File: config.mk
export PLATFORM = ihp-sg13g2
export DESIGN_NAME = day01_delta_parser
export DESIGN_NICKNAME = d
export VERILOG_FILES = /design/src/rtl/day01_pkg.sv /design/src/rtl/day01_dec_acc.sv /design/src/rtl/day01_delta_parser.sv
export SDC_FILE = /design/constraint.sdc
export NUM_CORES = 1
export LEC_CHECK = 0
export ABC_AREA = 1
export BUFFER_PORTS_ARGS = -buffer_cell sg13g2_buf_2
export CAP_MARGIN = 20
export CORE_MARGIN = 18
export CORE_UTILIZATION = 45
export DETAILED_ROUTE_END_ITERATION = 10
export GPL_ROUTABILITY_DRIVEN = 1
export PLACE_DENSITY = 0.64
export SYNTH_ARGS = -nofsm -noshare
export SYNTH_HDL_FRONTEND = slang
export SYNTH_HIERARCHICAL = 1
export SYNTH_SLANG_ARGS = --single-unit
File: constraint.sdc
create_clock -name clk -period 10.3 [get_ports clk]
set_input_delay 3.09 -clock clk [delete_from_list [all_inputs] [get_ports clk]]
set_output_delay 3.09 -clock clk [all_outputs]
set_load 0.05 [all_outputs]
File: src/rtl/day01_pkg.sv
// Shared types and constants for the day 1 input parsers.
// Holds the parser state encoding, the ASCII characters it recognises and the default delta width.
package day01_pkg;

    localparam int DEFAULT_W = 64;

    localparam logic [7:0] CH_PLUS  = 8'h2B;
    localparam logic [7:0] CH_MINUS = 8'h2D;
    localparam logic [7:0] CH_NL    = 8'h0A;
    localparam logic [7:0] CH_CR    = 8'h0D;
    localparam logic [7:0] CH_0     = 8'h30;
    localparam logic [7:0] CH_9     = 8'h39;

    typedef enum logic [2:0] {
        S_SIGN,
        S_FIRST,
        S_DIGITS,
        S_END,
        S_ERR
    } state_t;

endpackage

File: src/rtl/day01_dec_acc.sv
// Combinational decimal accumulate step: next = mag*10 + digit.
// ovf flags any result above the largest positive signed W-bit value.
module day01_dec_acc
    import day01_pkg::*;
#(
    parameter int W = DEFAULT_W
) (
    input  logic [W-1:0] mag,
    input  logic [3:0]   digit,
    output logic [W-1:0] next_mag,
    output logic         ovf
);

    logic [W+3:0] wide;

    // Four extra bits hold mag*10+9 for any W-bit mag, so nothing is lost before the range check.
    always_comb begin
        wide = ({4'b0000, mag} * (W+4)'(10)) + {{W{1'b0}}, digit};
    end

    assign next_mag = wide[W-1:0];
    assign ovf      = |wide[W+3:W-1];

endmodule

File: src/rtl/day01_delta_parser.sv
// ASCII line parser turning "+N"/"-N" lines into signed deltas on a valid/ready stream,
// with a delta count, sticky done once the final delta is taken, and sticky err.
module day01_delta_parser
    import day01_pkg::*;
#(
    parameter int W  = DEFAULT_W,
    parameter int CW = 32
) (
    input  logic          clk,
    input  logic          rst_n,
    input  logic          in_valid,
    output logic          in_ready,
    input  logic [7:0]    in_byte,
    input  logic          in_last,
    output logic          out_valid,
    input  logic          out_ready,
    output logic [W-1:0]  out_delta,
    output logic          out_last,
    output logic [CW-1:0] out_count,
    output logic          done,
    output logic          err
);

    state_t       state, next_state;
    logic [W-1:0] mag, mag_nxt, acc_mag, emit_mag;
    logic         neg, neg_nxt;
    logic         acc_ovf, is_digit, is_nl, is_cr, is_sign;
    logic [3:0]   digit;
    logic         in_xfer, out_xfer;
    logic         emit, emit_last, blank_done;

    assign is_digit = (in_byte >= CH_0) && (in_byte <= CH_9);
    assign digit    = is_digit ? in_byte[3:0] : 4'd0;
    assign is_nl    = (in_byte == CH_NL);
    assign is_cr    = (in_byte == CH_CR);
    assign is_sign  = (in_byte == CH_PLUS) || (in_byte == CH_MINUS);
    assign in_xfer  = in_valid && in_ready;
    assign out_xfer = out_valid && out_ready;

    day01_dec_acc #(.W(W)) u_acc (
        .mag      (mag),
        .digit    (digit),
        .next_mag (acc_mag),
        .ovf      (acc_ovf)
    );

    always_ff @(posedge clk or negedge rst_n) begin
        if (!rst_n) begin
            state <= S_SIGN;
        end else begin
            state <= next_state;
        end
    end

    // A digit carrying in_last on a multi-digit line finishes it, so emit_mag takes the updated value.
    always_comb begin
        next_state = state;
        mag_nxt    = mag;
        neg_nxt    = neg;
        emit       = 1'b0;
        emit_last  = 1'b0;
        emit_mag   = mag;
        blank_done = 1'b0;
        if (in_xfer) begin
            case (state)
                S_SIGN: begin
                    if (is_sign) begin
                        neg_nxt    = (in_byte == CH_MINUS);
                        mag_nxt    = '0;
                        next_state = in_last ? S_ERR : S_FIRST;
                    end else if (is_nl || is_cr) begin
                        if (in_last) begin
                            blank_done = 1'b1;
                            next_state = S_END;
                        end
                    end else begin
                        next_state = S_ERR;
                    end
                end
                S_FIRST: begin
                    if (is_digit && !in_last) begin
                        mag_nxt    = {{(W-4){1'b0}}, digit};
                        next_state = S_DIGITS;
                    end else begin
                        next_state = S_ERR;
                    end
                end
                S_DIGITS: begin
                    if (is_digit) begin
                        if (acc_ovf) begin
                            next_state = S_ERR;
                        end else begin
                            mag_nxt = acc_mag;
                            if (in_last) begin
                                emit       = 1'b1;
                                emit_last  = 1'b1;
                                emit_mag   = acc_mag;
                                next_state = S_END;
                            end
                        end
                    end else if (is_nl || (is_cr && in_last)) begin
                        emit       = 1'b1;
                        emit_last  = in_last;
                        next_state = in_last ? S_END : S_SIGN;
                    end else if (!is_cr) begin
                        next_state = S_ERR;
                    end
                end
                default: begin
                end
            endcase
        end
    end

    always_comb begin
        err      = (state == S_ERR);
        in_ready = (state == S_ERR) || ((state != S_END) && (!out_valid || out_ready));
    end

    // Entering S_ERR drops any delta still waiting for the consumer.
    always_ff @(posedge clk or negedge rst_n) begin
        if (!rst_n) begin
            mag       <= '0;
            neg       <= 1'b0;
            out_valid <= 1'b0;
            out_last  <= 1'b0;
            out_delta <= '0;
            out_count <= '0;
            done      <= 1'b0;
        end else begin
            mag <= mag_nxt;
            neg <= neg_nxt;
            if (out_xfer) begin
                out_count <= out_count + CW'(1);
            end
            if (next_state == S_ERR) begin
                out_valid <= 1'b0;
            end else if (emit) begin
                out_valid <= 1'b1;
                out_delta <= neg ? -emit_mag : emit_mag;
                out_last  <= emit_last;
            end else if (out_xfer) begin
                out_valid <= 1'b0;
            end
            if (blank_done || (out_xfer && out_last)) begin
                done <= 1'b1;
            end
        end
    end

endmodule

==> run metrics, run 1 <==
# DRC=0; IR Drop Worst-Case VDD=2441 uV; Initial Utilization=0.4562; ant diodes=0; arrival time worst endpoint=9870 ps; I/O Pins=114; Final ANT Viol Nets=0; RSZ-0062 raised after global routing=no; DR pass1 iterations=4; Synth Flop Type=dfrbpq_1; DR WL/cell=23.23 um; f_max=104.3 MHz; Multi-input gate area=0.01544 mm2; GRT Resource Usage Total=0.09203; CTS Sinks=167; Setup Viol. Count Final=0; Syn Nets=2,157; Reg clk slew, reported paths=30 ps; Metal3 wire length=22,760 um; crit-path max FO=8; vias in the first global route=13,730; Hold Slack=282.2 ps; max-fanout violation count=1; detailed placement HPWL=44,140 um; CTS tree=done; GR Overflow Total=0; hold crit path type=flop to flop; CP required=10,570 ps; Clock Latency Late Sink=400 ps; wire length on Metal4=1486 um; most frequent cells in the layout=298 x inv_1, 269 x nand2_1, 266 x nor2_1; root buf cell=buf_8; library cells used by synthesis=34; DP Area=0.02704 mm2; chip width=277.0 um; crit path capture type=flop; row count=63; PD cells=54.14 mW/mm2; most common cell after layout, fill and taps aside=inv_1; CTS Hold Bufs=0; Final Cell Area=0.02859 mm2; die area=0.07670 mm2; Vias=13,756; Synth Warn #=4; clock period minus worst slack=9592 ps; register area=0.008181 mm2; Startpoint Class=input port; register bit count reported by yosys=167; critical path type=input port to flop; Crit path largest cell delay=310 ps; status=finished, violations left; sequential area share after synthesis=0.3132; Area Overhead vs Synth=9.417%; Slew Viols, Final=0; Post-Syn Area=0.02613 mm2; Syn Area/Cell=12.19 um2; H-tree depth=5; WL final=53,840 um; Core ar.=0.05727 mm2; MaxCap Viol Count=0; largest net degree at the start of global routing=17; Starting DRT DRC Count=651; Post-Synthesis Cells=2,144; CTS max path bufs=3; Worst-Margin Slew=594.7 ps; relative slew slack=0.7628; final worst-path cycle share=0.9312; failing checks=fanout limit; Post-Route Skew=27.33 ps; initial antenna violation count=0; Final nets=2,326; final hold vios=0; first-pass GRT wire length=85,460 um; routability congestion estimate=0.4921; number of well taps=0; CP max stage cell=nand4_1; setup TNS=0 ps; CTS Buf Count=49; Die Y=277.0 um; share of cells above drive strength 1=0.1079; wire length on Metal2=29,590 um; detail-routed via count per cell=5.934; FILL cells=3,521; static leakage=1.914 uW; port bufs=113
[report_power, final]
part | total [uW] | switching (uW) | internal, uW
registers | 837 | 0 | 837
clock network | 695 | 230 | 463
logic | 15.8 | 11.9 | 3.66
[critical path, delay by kind of cell]
kind	cells	cell delay [ps]
compound gates	2	310
xor+xnor	1	190
buf+inv	5	630
simple gates	39	5560
[sequential cells by signal, indices dropped and copies added, names as in the netlist]
signal,flops
out_count,32
done,1
out_valid,1
mag,64
neg,1
out_delta,64
out_last,1
state,3
[synthesized netlist by cell type (8+ instances only)]
| cell type | count | share of area |
|---|---|---|
| a21o_1 | 29 | 0.014 |
| a21oi_1 | 147 | 0.051 |
| a22oi_1 | 10 | 0.0042 |
| and2_1 | 16 | 0.0056 |
| buf_1 | 91 | 0.025 |
| dfrbpq_1 | 167 | 0.31 |
| inv_1 | 291 | 0.061 |
| nand2_1 | 269 | 0.075 |
| nand2_2 | 58 | 0.024 |
| nand2b_1 | 36 | 0.013 |
| nand3_1 | 135 | 0.047 |
| nand4_1 | 26 | 0.011 |
| nor2_1 | 266 | 0.074 |
| nor2_2 | 10 | 0.0042 |
| nor2b_1 | 50 | 0.017 |
| nor3_1 | 26 | 0.0090 |
| nor3_2 | 11 | 0.0069 |
| nor4_1 | 8 | 0.0033 |
| o21ai_1 | 166 | 0.058 |
| xnor2_1 | 178 | 0.099 |
| xor2_1 | 117 | 0.065 |
[final cells by class]
class,instances,area share
Timing Repair Buffer,223,0.06379
Sequential cell,167,0.2862
Multi-Input combinational cell,1579,0.5401
Clock inverter,7,0.001333
Clock buffer,49,0.05262
Inverter,293,0.05592
[logic make-up after synthesis]
kind of cell / share of synthesized area
flops: 0.3132
simple gates: 0.2967
xor+xnor: 0.1639
buf+inv: 0.09584
compound gates: 0.1297
mux: 0.0006945
[per-stage QoR]
step	std cells	utilization	power [uW]	setup slack (ps)
floorplan	2144	-	847.2	1759
global placement	2261	0.4721	859.9	553.7
detailed placement	2261	0.4721	860.3	201.6
CTS	2317	0.4990	1553	609.3
global route	2318	0.4992	1587	72.33
finish	2318	0.4992	1548	708.5
[repair_timing]
action	4_1_cts	5_1_grt
setup endpoints to repair	0	3
setup buffers	0	1
gates resized for setup	0	0
[path summary, 6_finish.rpt]
check / from / end / slack, ps / cells after the start
setup / recovery: in_byte[1] / out_delta[63] / 710 / 47
hold / removal: out_count[29] / out_count[29] / 280 / 1
setup reg to reg: mag[3] / out_delta[63] / 3100 / 62
hold reg to reg: out_count[29] / out_count[29] / 280 / 1
min in group asynchronous: rst_n / out_count[30] / 2920 / 1
max in group asynchronous: rst_n / mag[42] / 6150 / 6
[metal layers]
metal   track usage  vias up  share of wire
Metal1            -     7226              -
Metal2       0.2337     6302           0.55
Metal3       0.1427      228           0.42
Metal4     0.001410        0          0.028
Metal5            0        -              0
(Power assumes the default switching activity.)
==> run 2, diff against run 1 <==
--- a/config.mk
+++ b/config.mk
@@ -12,6 +12,7 @@
 export CORE_UTILIZATION = 45
 export DETAILED_ROUTE_END_ITERATION = 10
 export GPL_ROUTABILITY_DRIVEN = 1
+export GPL_TIMING_DRIVEN = 0
 export PLACE_DENSITY = 0.64
 export SYNTH_ARGS = -nofsm -noshare
 export SYNTH_HDL_FRONTEND = slang
==> run 2 against run 1 <==
The run still ends with fanout limit unresolved. First-iteration DRC count up 34%. Cell area rose by 3.4%. Setup slack worse by 100 ps. Count of clock-buffer cells in the layout unchanged. Hold slack worse by 6.2 ps. Sequential cell count stayed put. Clock power shrank 1%. Global-route usage up 0.69 points. Largest cell class unchanged.
==> run metrics, run 2 (synthesis results as in run 1) <==
IR Drop Worst-Case VDD=4063 uV (+66%); CP required=10,560 ps (about the same); largest net degree at the start of global routing=17 (unchanged); initial antenna violation count=0 (unchanged); Die Y=277.0 um (unchanged); Crit path largest cell delay=210 ps (-100 ps); DR WL/cell=24.12 um (+3.9%); Top Family by Delay on Critical Path=simple AND/OR/NAND/NOR gates; sw frac=0.1523 (-0.003804); Starting DRT DRC Count=871 (+34%); Core ar.=0.05727 mm2 (unchanged); WL final=58,310 um (+8.3%); most frequent cells in the layout=298 x inv_1, 267 x nand2_1, 266 x nor2_1; relative slew slack=0.8814 (+0.1186); routability congestion estimate=0.4789 (-2.7%); Reg2Reg Depth=70 (+13%); I/O Pins=114 (unchanged); GR Overflow Total=0 (unchanged); Final nets=2,425 (+4.3%); Power Total=1541 uW (-0.47%); number of well taps=0 (unchanged); die area=0.07670 mm2 (unchanged); CTS Hold Bufs=0 (unchanged); status=finished, violations left; final hold vios=0 (unchanged); f_max=103.2 MHz (-1.1%); Clock Latency Late Sink=380 ps (-20 ps); critical path depth=60 (+28%); detailed placement HPWL=48,010 um (+8.8%); clock period minus worst slack=9694 ps (+102.9 ps); static leakage=1.879 uW (-1.8%); most used cell, CP=nand3_1; detail-routed via count per cell=5.937 (about the same); Area Overhead vs Synth=13.08%; Internal=1304 uW (about the same); biggest regs=mag x64, out_delta x64, out_count x32; DP Area=0.02777 mm2 (+2.7%); arrival time worst endpoint=9960 ps (+90 ps); Comb pwr share=0.011 (about the same); final worst-path cycle share=0.9412 (+0.009993); MaxCap Viol Count=0 (unchanged); failing checks=fanout limit; critical path type=input port to flop; vias in the first global route=14,174 (+3.2%); crit path capture type=flop; switching pwr=234.6 uW (-2.9%); ant diodes=0 (unchanged); hold path depth=1 (unchanged); Post-Route Skew=15.40 ps (-11.94 ps); Worst-Margin Slew=297.4 ps (-297.3 ps); first-pass GRT wire length=90,420 um (+5.8%); DR pass1 iterations=5 (+1); max-fanout violation count=1 (unchanged); root buf cell=buf_8; H-tree depth=5 (unchanged); Vias=14,350 (+4.3%); CTS max path bufs=3 (unchanged); share of power burned in registers=0.544 (+0.003); Slew Viols, Final=0 (unchanged); chip width=277.0 um (unchanged); wire length on Metal4=2347 um (+58%); CTS tree=done; GRT Resource Usage Total=0.09893 (+0.006907); CTS Buf Count=49 (unchanged); Initial Utilization=0.4562 (unchanged); crit-path max FO=8 (unchanged); crit path buf inv count=22 (+17); Startpoint Class=input port; CTS Sinks=167 (unchanged); Final ANT Viol Nets=0 (unchanged); PD cells=52.14 mW/mm2 (-3.7%); # DRC=0 (unchanged); Reg clk slew, reported paths=30 ps (about the same); CP max stage cell=nand3_1; wire length on Metal2=30,900 um (+4.4%); hold crit path type=flop to flop; port bufs=113 (unchanged); share of cells above drive strength 1=0.1200 (+0.01213); most common cell after layout, fill and taps aside=inv_1; Setup Viol. Count Final=0 (unchanged); Metal3 wire length=25,030 um (+10%); Final Cell Area=0.02954 mm2 (+3.4%); row count=63 (unchanged); clock network fraction of design power=0.446 (-0.003); RSZ-0062 raised after global routing=no
[run 2: worst paths after layout]
kind | startpoint | endpoint | slack, ps
setup / recovery | in_byte[1] | out_delta[57] | 610
hold / removal | out_count[31] | out_count[31] | 280
setup reg to reg | mag[0] | out_delta[57] | 2920
hold reg to reg | out_count[31] | out_count[31] | 280
max in group asynchronous | rst_n | mag[43] | 6130
min in group asynchronous | rst_n | out_count[19] | 3280
[run 2: metrics by stage]
step                setup WS [ps]  hold WS, ps  utilization  std cells  setup TNS, ps
floorplan                    1759        286.6            -       2144              0
global placement            97.38        268.6       0.4741       2257              0
detailed placement          -1067        273.2       0.4849       2342         -19430
CTS                         20.35        279.9       0.5127       2402              0
global route                13.27        299.6       0.5159       2417              0
finish                      605.5        276.0       0.5159       2417              0
[run 2: power groups by stage]
| stage | clock network (uW) | logic, uW | registers, uW |
|---|---|---|---|
| global placement | 0 | 13.0 | 848 |
| detailed placement | 0 | 16.7 | 844 |
| finish | 686 | 16.8 | 837 |
| global route | 721 | 18.6 | 837 |
| CTS | 691 | 16.9 | 837 |
| floorplan | 0 | 2.27 | 845 |
[run 2: layout make-up]
class	count	area (um2)
buffer	105	907.2
clock inverter	7	38.10
clock buffer	49	1504
timing repair buffer	217	1836
inverter	293	1598
multi-input combinational	1579	15480
fill	3424	27720
sequential	167	8181
[run 2: what timing repair did]
action / CTS / global route
gates resized for setup: 10 / 19
pin swaps: 5 / 8
setup endpoints to repair: 23 / 29
setup buffers: 4 / 15
hold endpoints to repair: 0 / 0
[run 2: layer usage]
metal | vias to the layer above | GRT usage | share of wire
Metal1 | 7429 | - | -
Metal2 | 6550 | 0.2475 | 0.53
Metal5 | - | 0 | 0.00046
Metal3 | 367 | 0.1564 | 0.43
Metal4 | 4 | 0.001467 | 0.040
==> run 3, diff against run 2 <==
--- a/config.mk
+++ b/config.mk
@@ -6,14 +6,14 @@
 export NUM_CORES = 1
 export LEC_CHECK = 0
 export ABC_AREA = 1
-export BUFFER_PORTS_ARGS = -buffer_cell sg13g2_buf_2
 export CAP_MARGIN = 20
 export CORE_MARGIN = 18
 export CORE_UTILIZATION = 45
 export DETAILED_ROUTE_END_ITERATION = 10
+export DONT_BUFFER_PORTS = 1
 export GPL_ROUTABILITY_DRIVEN = 1
 export GPL_TIMING_DRIVEN = 0
-export PLACE_DENSITY = 0.64
+export PLACE_DENSITY = 0.61
 export SYNTH_ARGS = -nofsm -noshare
 export SYNTH_HDL_FRONTEND = slang
 export SYNTH_HIERARCHICAL = 1
==> run 3 against run 2 <==
The flow still finishes with violations (fanout limit). Setup slack worse by 39 ps. Routed wire length increased by 2.5%. Clock power is 1% higher. Highest routed layer unchanged.
==> run metrics, run 3 (synthesis results as in run 1) <==
CP required=10,560 ps (about the same); crit path buf inv count=10 (-55%); DR WL/cell=26.27 um (+8.9%); clock period minus worst slack=9733 ps (+38.90 ps); CTS max path bufs=3 (unchanged); Final ANT Viol Nets=0 (unchanged); f_max=102.7 MHz (-0.40%); GRT Resource Usage Total=0.1014 (+0.002476); crit path capture type=flop; chip width=277.0 um (unchanged); DR pass1 iterations=5 (unchanged); detail-routed via count per cell=6.155 (+3.7%); I/O Pins=114 (unchanged); crit-path max FO=8 (unchanged); share of cells above drive strength 1=0.07736 (-0.04262); largest net degree at the start of global routing=168 (+151); Slew Viols, Final=0 (unchanged); Startpoint Class=input port; Final nets=2,283 (-5.9%); Core ar.=0.05727 mm2 (unchanged); Vias=14,003 (-2.4%); CTS Buf Count=49 (unchanged); Initial Utilization=0.4562 (unchanged); CTS Sinks=167 (unchanged); hold crit path type=flop to flop; CP max stage cell=nand4_1; critical path type=input port to flop; max-fanout violation count=1 (unchanged); arrival time worst endpoint=9990 ps (+30 ps); final hold vios=0 (unchanged); # DRC=0 (unchanged); routability congestion estimate=0.4807 (+0.38%); vias in the first global route=13,625 (-3.9%); PD cells=54.25 mW/mm2 (+4.0%); static leakage=1.930 uW (+2.7%); Hold Slack=309.2 ps (+33.18 ps); most common cell after layout, fill and taps aside=inv_1; Reg clk slew, reported paths=30 ps (about the same); Starting DRT DRC Count=824 (-5.4%); number of well taps=0 (unchanged); die area=0.07670 mm2 (unchanged); biggest regs=mag x64, out_delta x64, out_count x32; Top Family by Delay on Critical Path=simple AND/OR/NAND/NOR gates; port bufs=0 (-100%); root buf cell=buf_8; Die Y=277.0 um (unchanged); GR Overflow Total=0 (unchanged); Setup Viol. Count Final=0 (unchanged); post-route insts no fill=2,275 (-5.9%); final worst-path cycle share=0.9450 (+0.003777); IR Drop Worst-Case VDD=1639 uV (-60%); failing checks=fanout limit; CTS tree=done; WL final=59,760 um (+2.5%); initial antenna violation count=0 (unchanged); Worst-Margin Slew=424.3 ps (+126.9 ps); ant diodes=0 (unchanged); detailed placement HPWL=47,620 um (-0.80%); Post-Route Skew=9.741 ps (-5.654 ps); Area Overhead vs Synth=8.369%; status=finished, violations left; Post-Place Cells=2,200 (-6.1%); relative slew slack=0.8308 (-0.05061); Clock Latency Late Sink=380 ps (about the same); CTS Hold Bufs=0 (unchanged); row count=63 (unchanged); most frequent cells in the layout=298 x inv_1, 268 x nand2_1, 266 x nor2_1; Crit path largest cell delay=330 ps (+120 ps); H-tree depth=5 (unchanged); MaxCap Viol Count=0 (unchanged); first-pass GRT wire length=91,140 um (+0.80%)
==> run 3: final cells by class <==
type,count,area (um2)
buffer,105,910.8
multi-input combinational,1579,15470
clock buffer,49,1504
inverter,293,1598
timing repair buffer,75,613.3
fill,3534,28960
clock inverter,7,38.10
sequential,167,8181
==> run 3: where the power goes <==
group | internal (uW) | total (uW) | switching [uW]
clock network | 463 | 696 | 231
registers | 837 | 837 | 0
logic | 1.16 | 3.03 | 1.61
total | 1300 | 1540 | 233
==> run 3: through the flow <==
stage / worst slack, ps / total power [uW] / utilization / TNS (ps) / instance area, um2
finish: 566.6 / 1536 / 0.4944 / 0 / 28310
global route: -103.5 / 1573 / 0.4944 / -160.6 / 28310
CTS: 8.117 / 1540 / 0.4915 / 0 / 28150
detailed placement: -1277 / 847.0 / 0.4633 / -25610 / 26530
global placement: -163.0 / 846.9 / 0.4562 / -960.3 / 26130
floorplan: 1759 / 847.2 / - / 0 / 26130
==> run 3: worst register-to-register path: cells and delay by family (launching register included) <==
kind            cells  stage delay (ps)
xor+xnor            2              280
flops               1              210
compound gates      2              260
simple gates       52             5530
buf+inv            11             1080
==> run 3: per-layer routing <==
metal | vias to the layer above | GRT usage | wire, um
Metal1 | 7161 | - | -
Metal2 | 6522 | 0.2522 | 31380
Metal3 | 318 | 0.1617 | 26380
Metal4 | 2 | 0.001297 | 1992
Metal5 | - | 0 | 7
==> run 3: final timing paths <==
check,from,end,slack [ps],depth (start not counted)
min,mag[41],mag[41],310,2
min reg2reg,mag[41],mag[41],310,2
min in group asynchronous,rst_n,out_delta[48],2830,0
max reg2reg,mag[1],out_delta[62],2800,67
max in group asynchronous,rst_n,out_delta[24],7330,0
max,in_byte[1],out_delta[62],570,53
==> run 3: what timing repair did <==
action,4_1_cts,5_1_grt
setup buffers,6,13
pin swaps,6,6
endpoints found under the setup margin,30,27
gates resized for setup,11,16
hold endpoints to repair,0,0
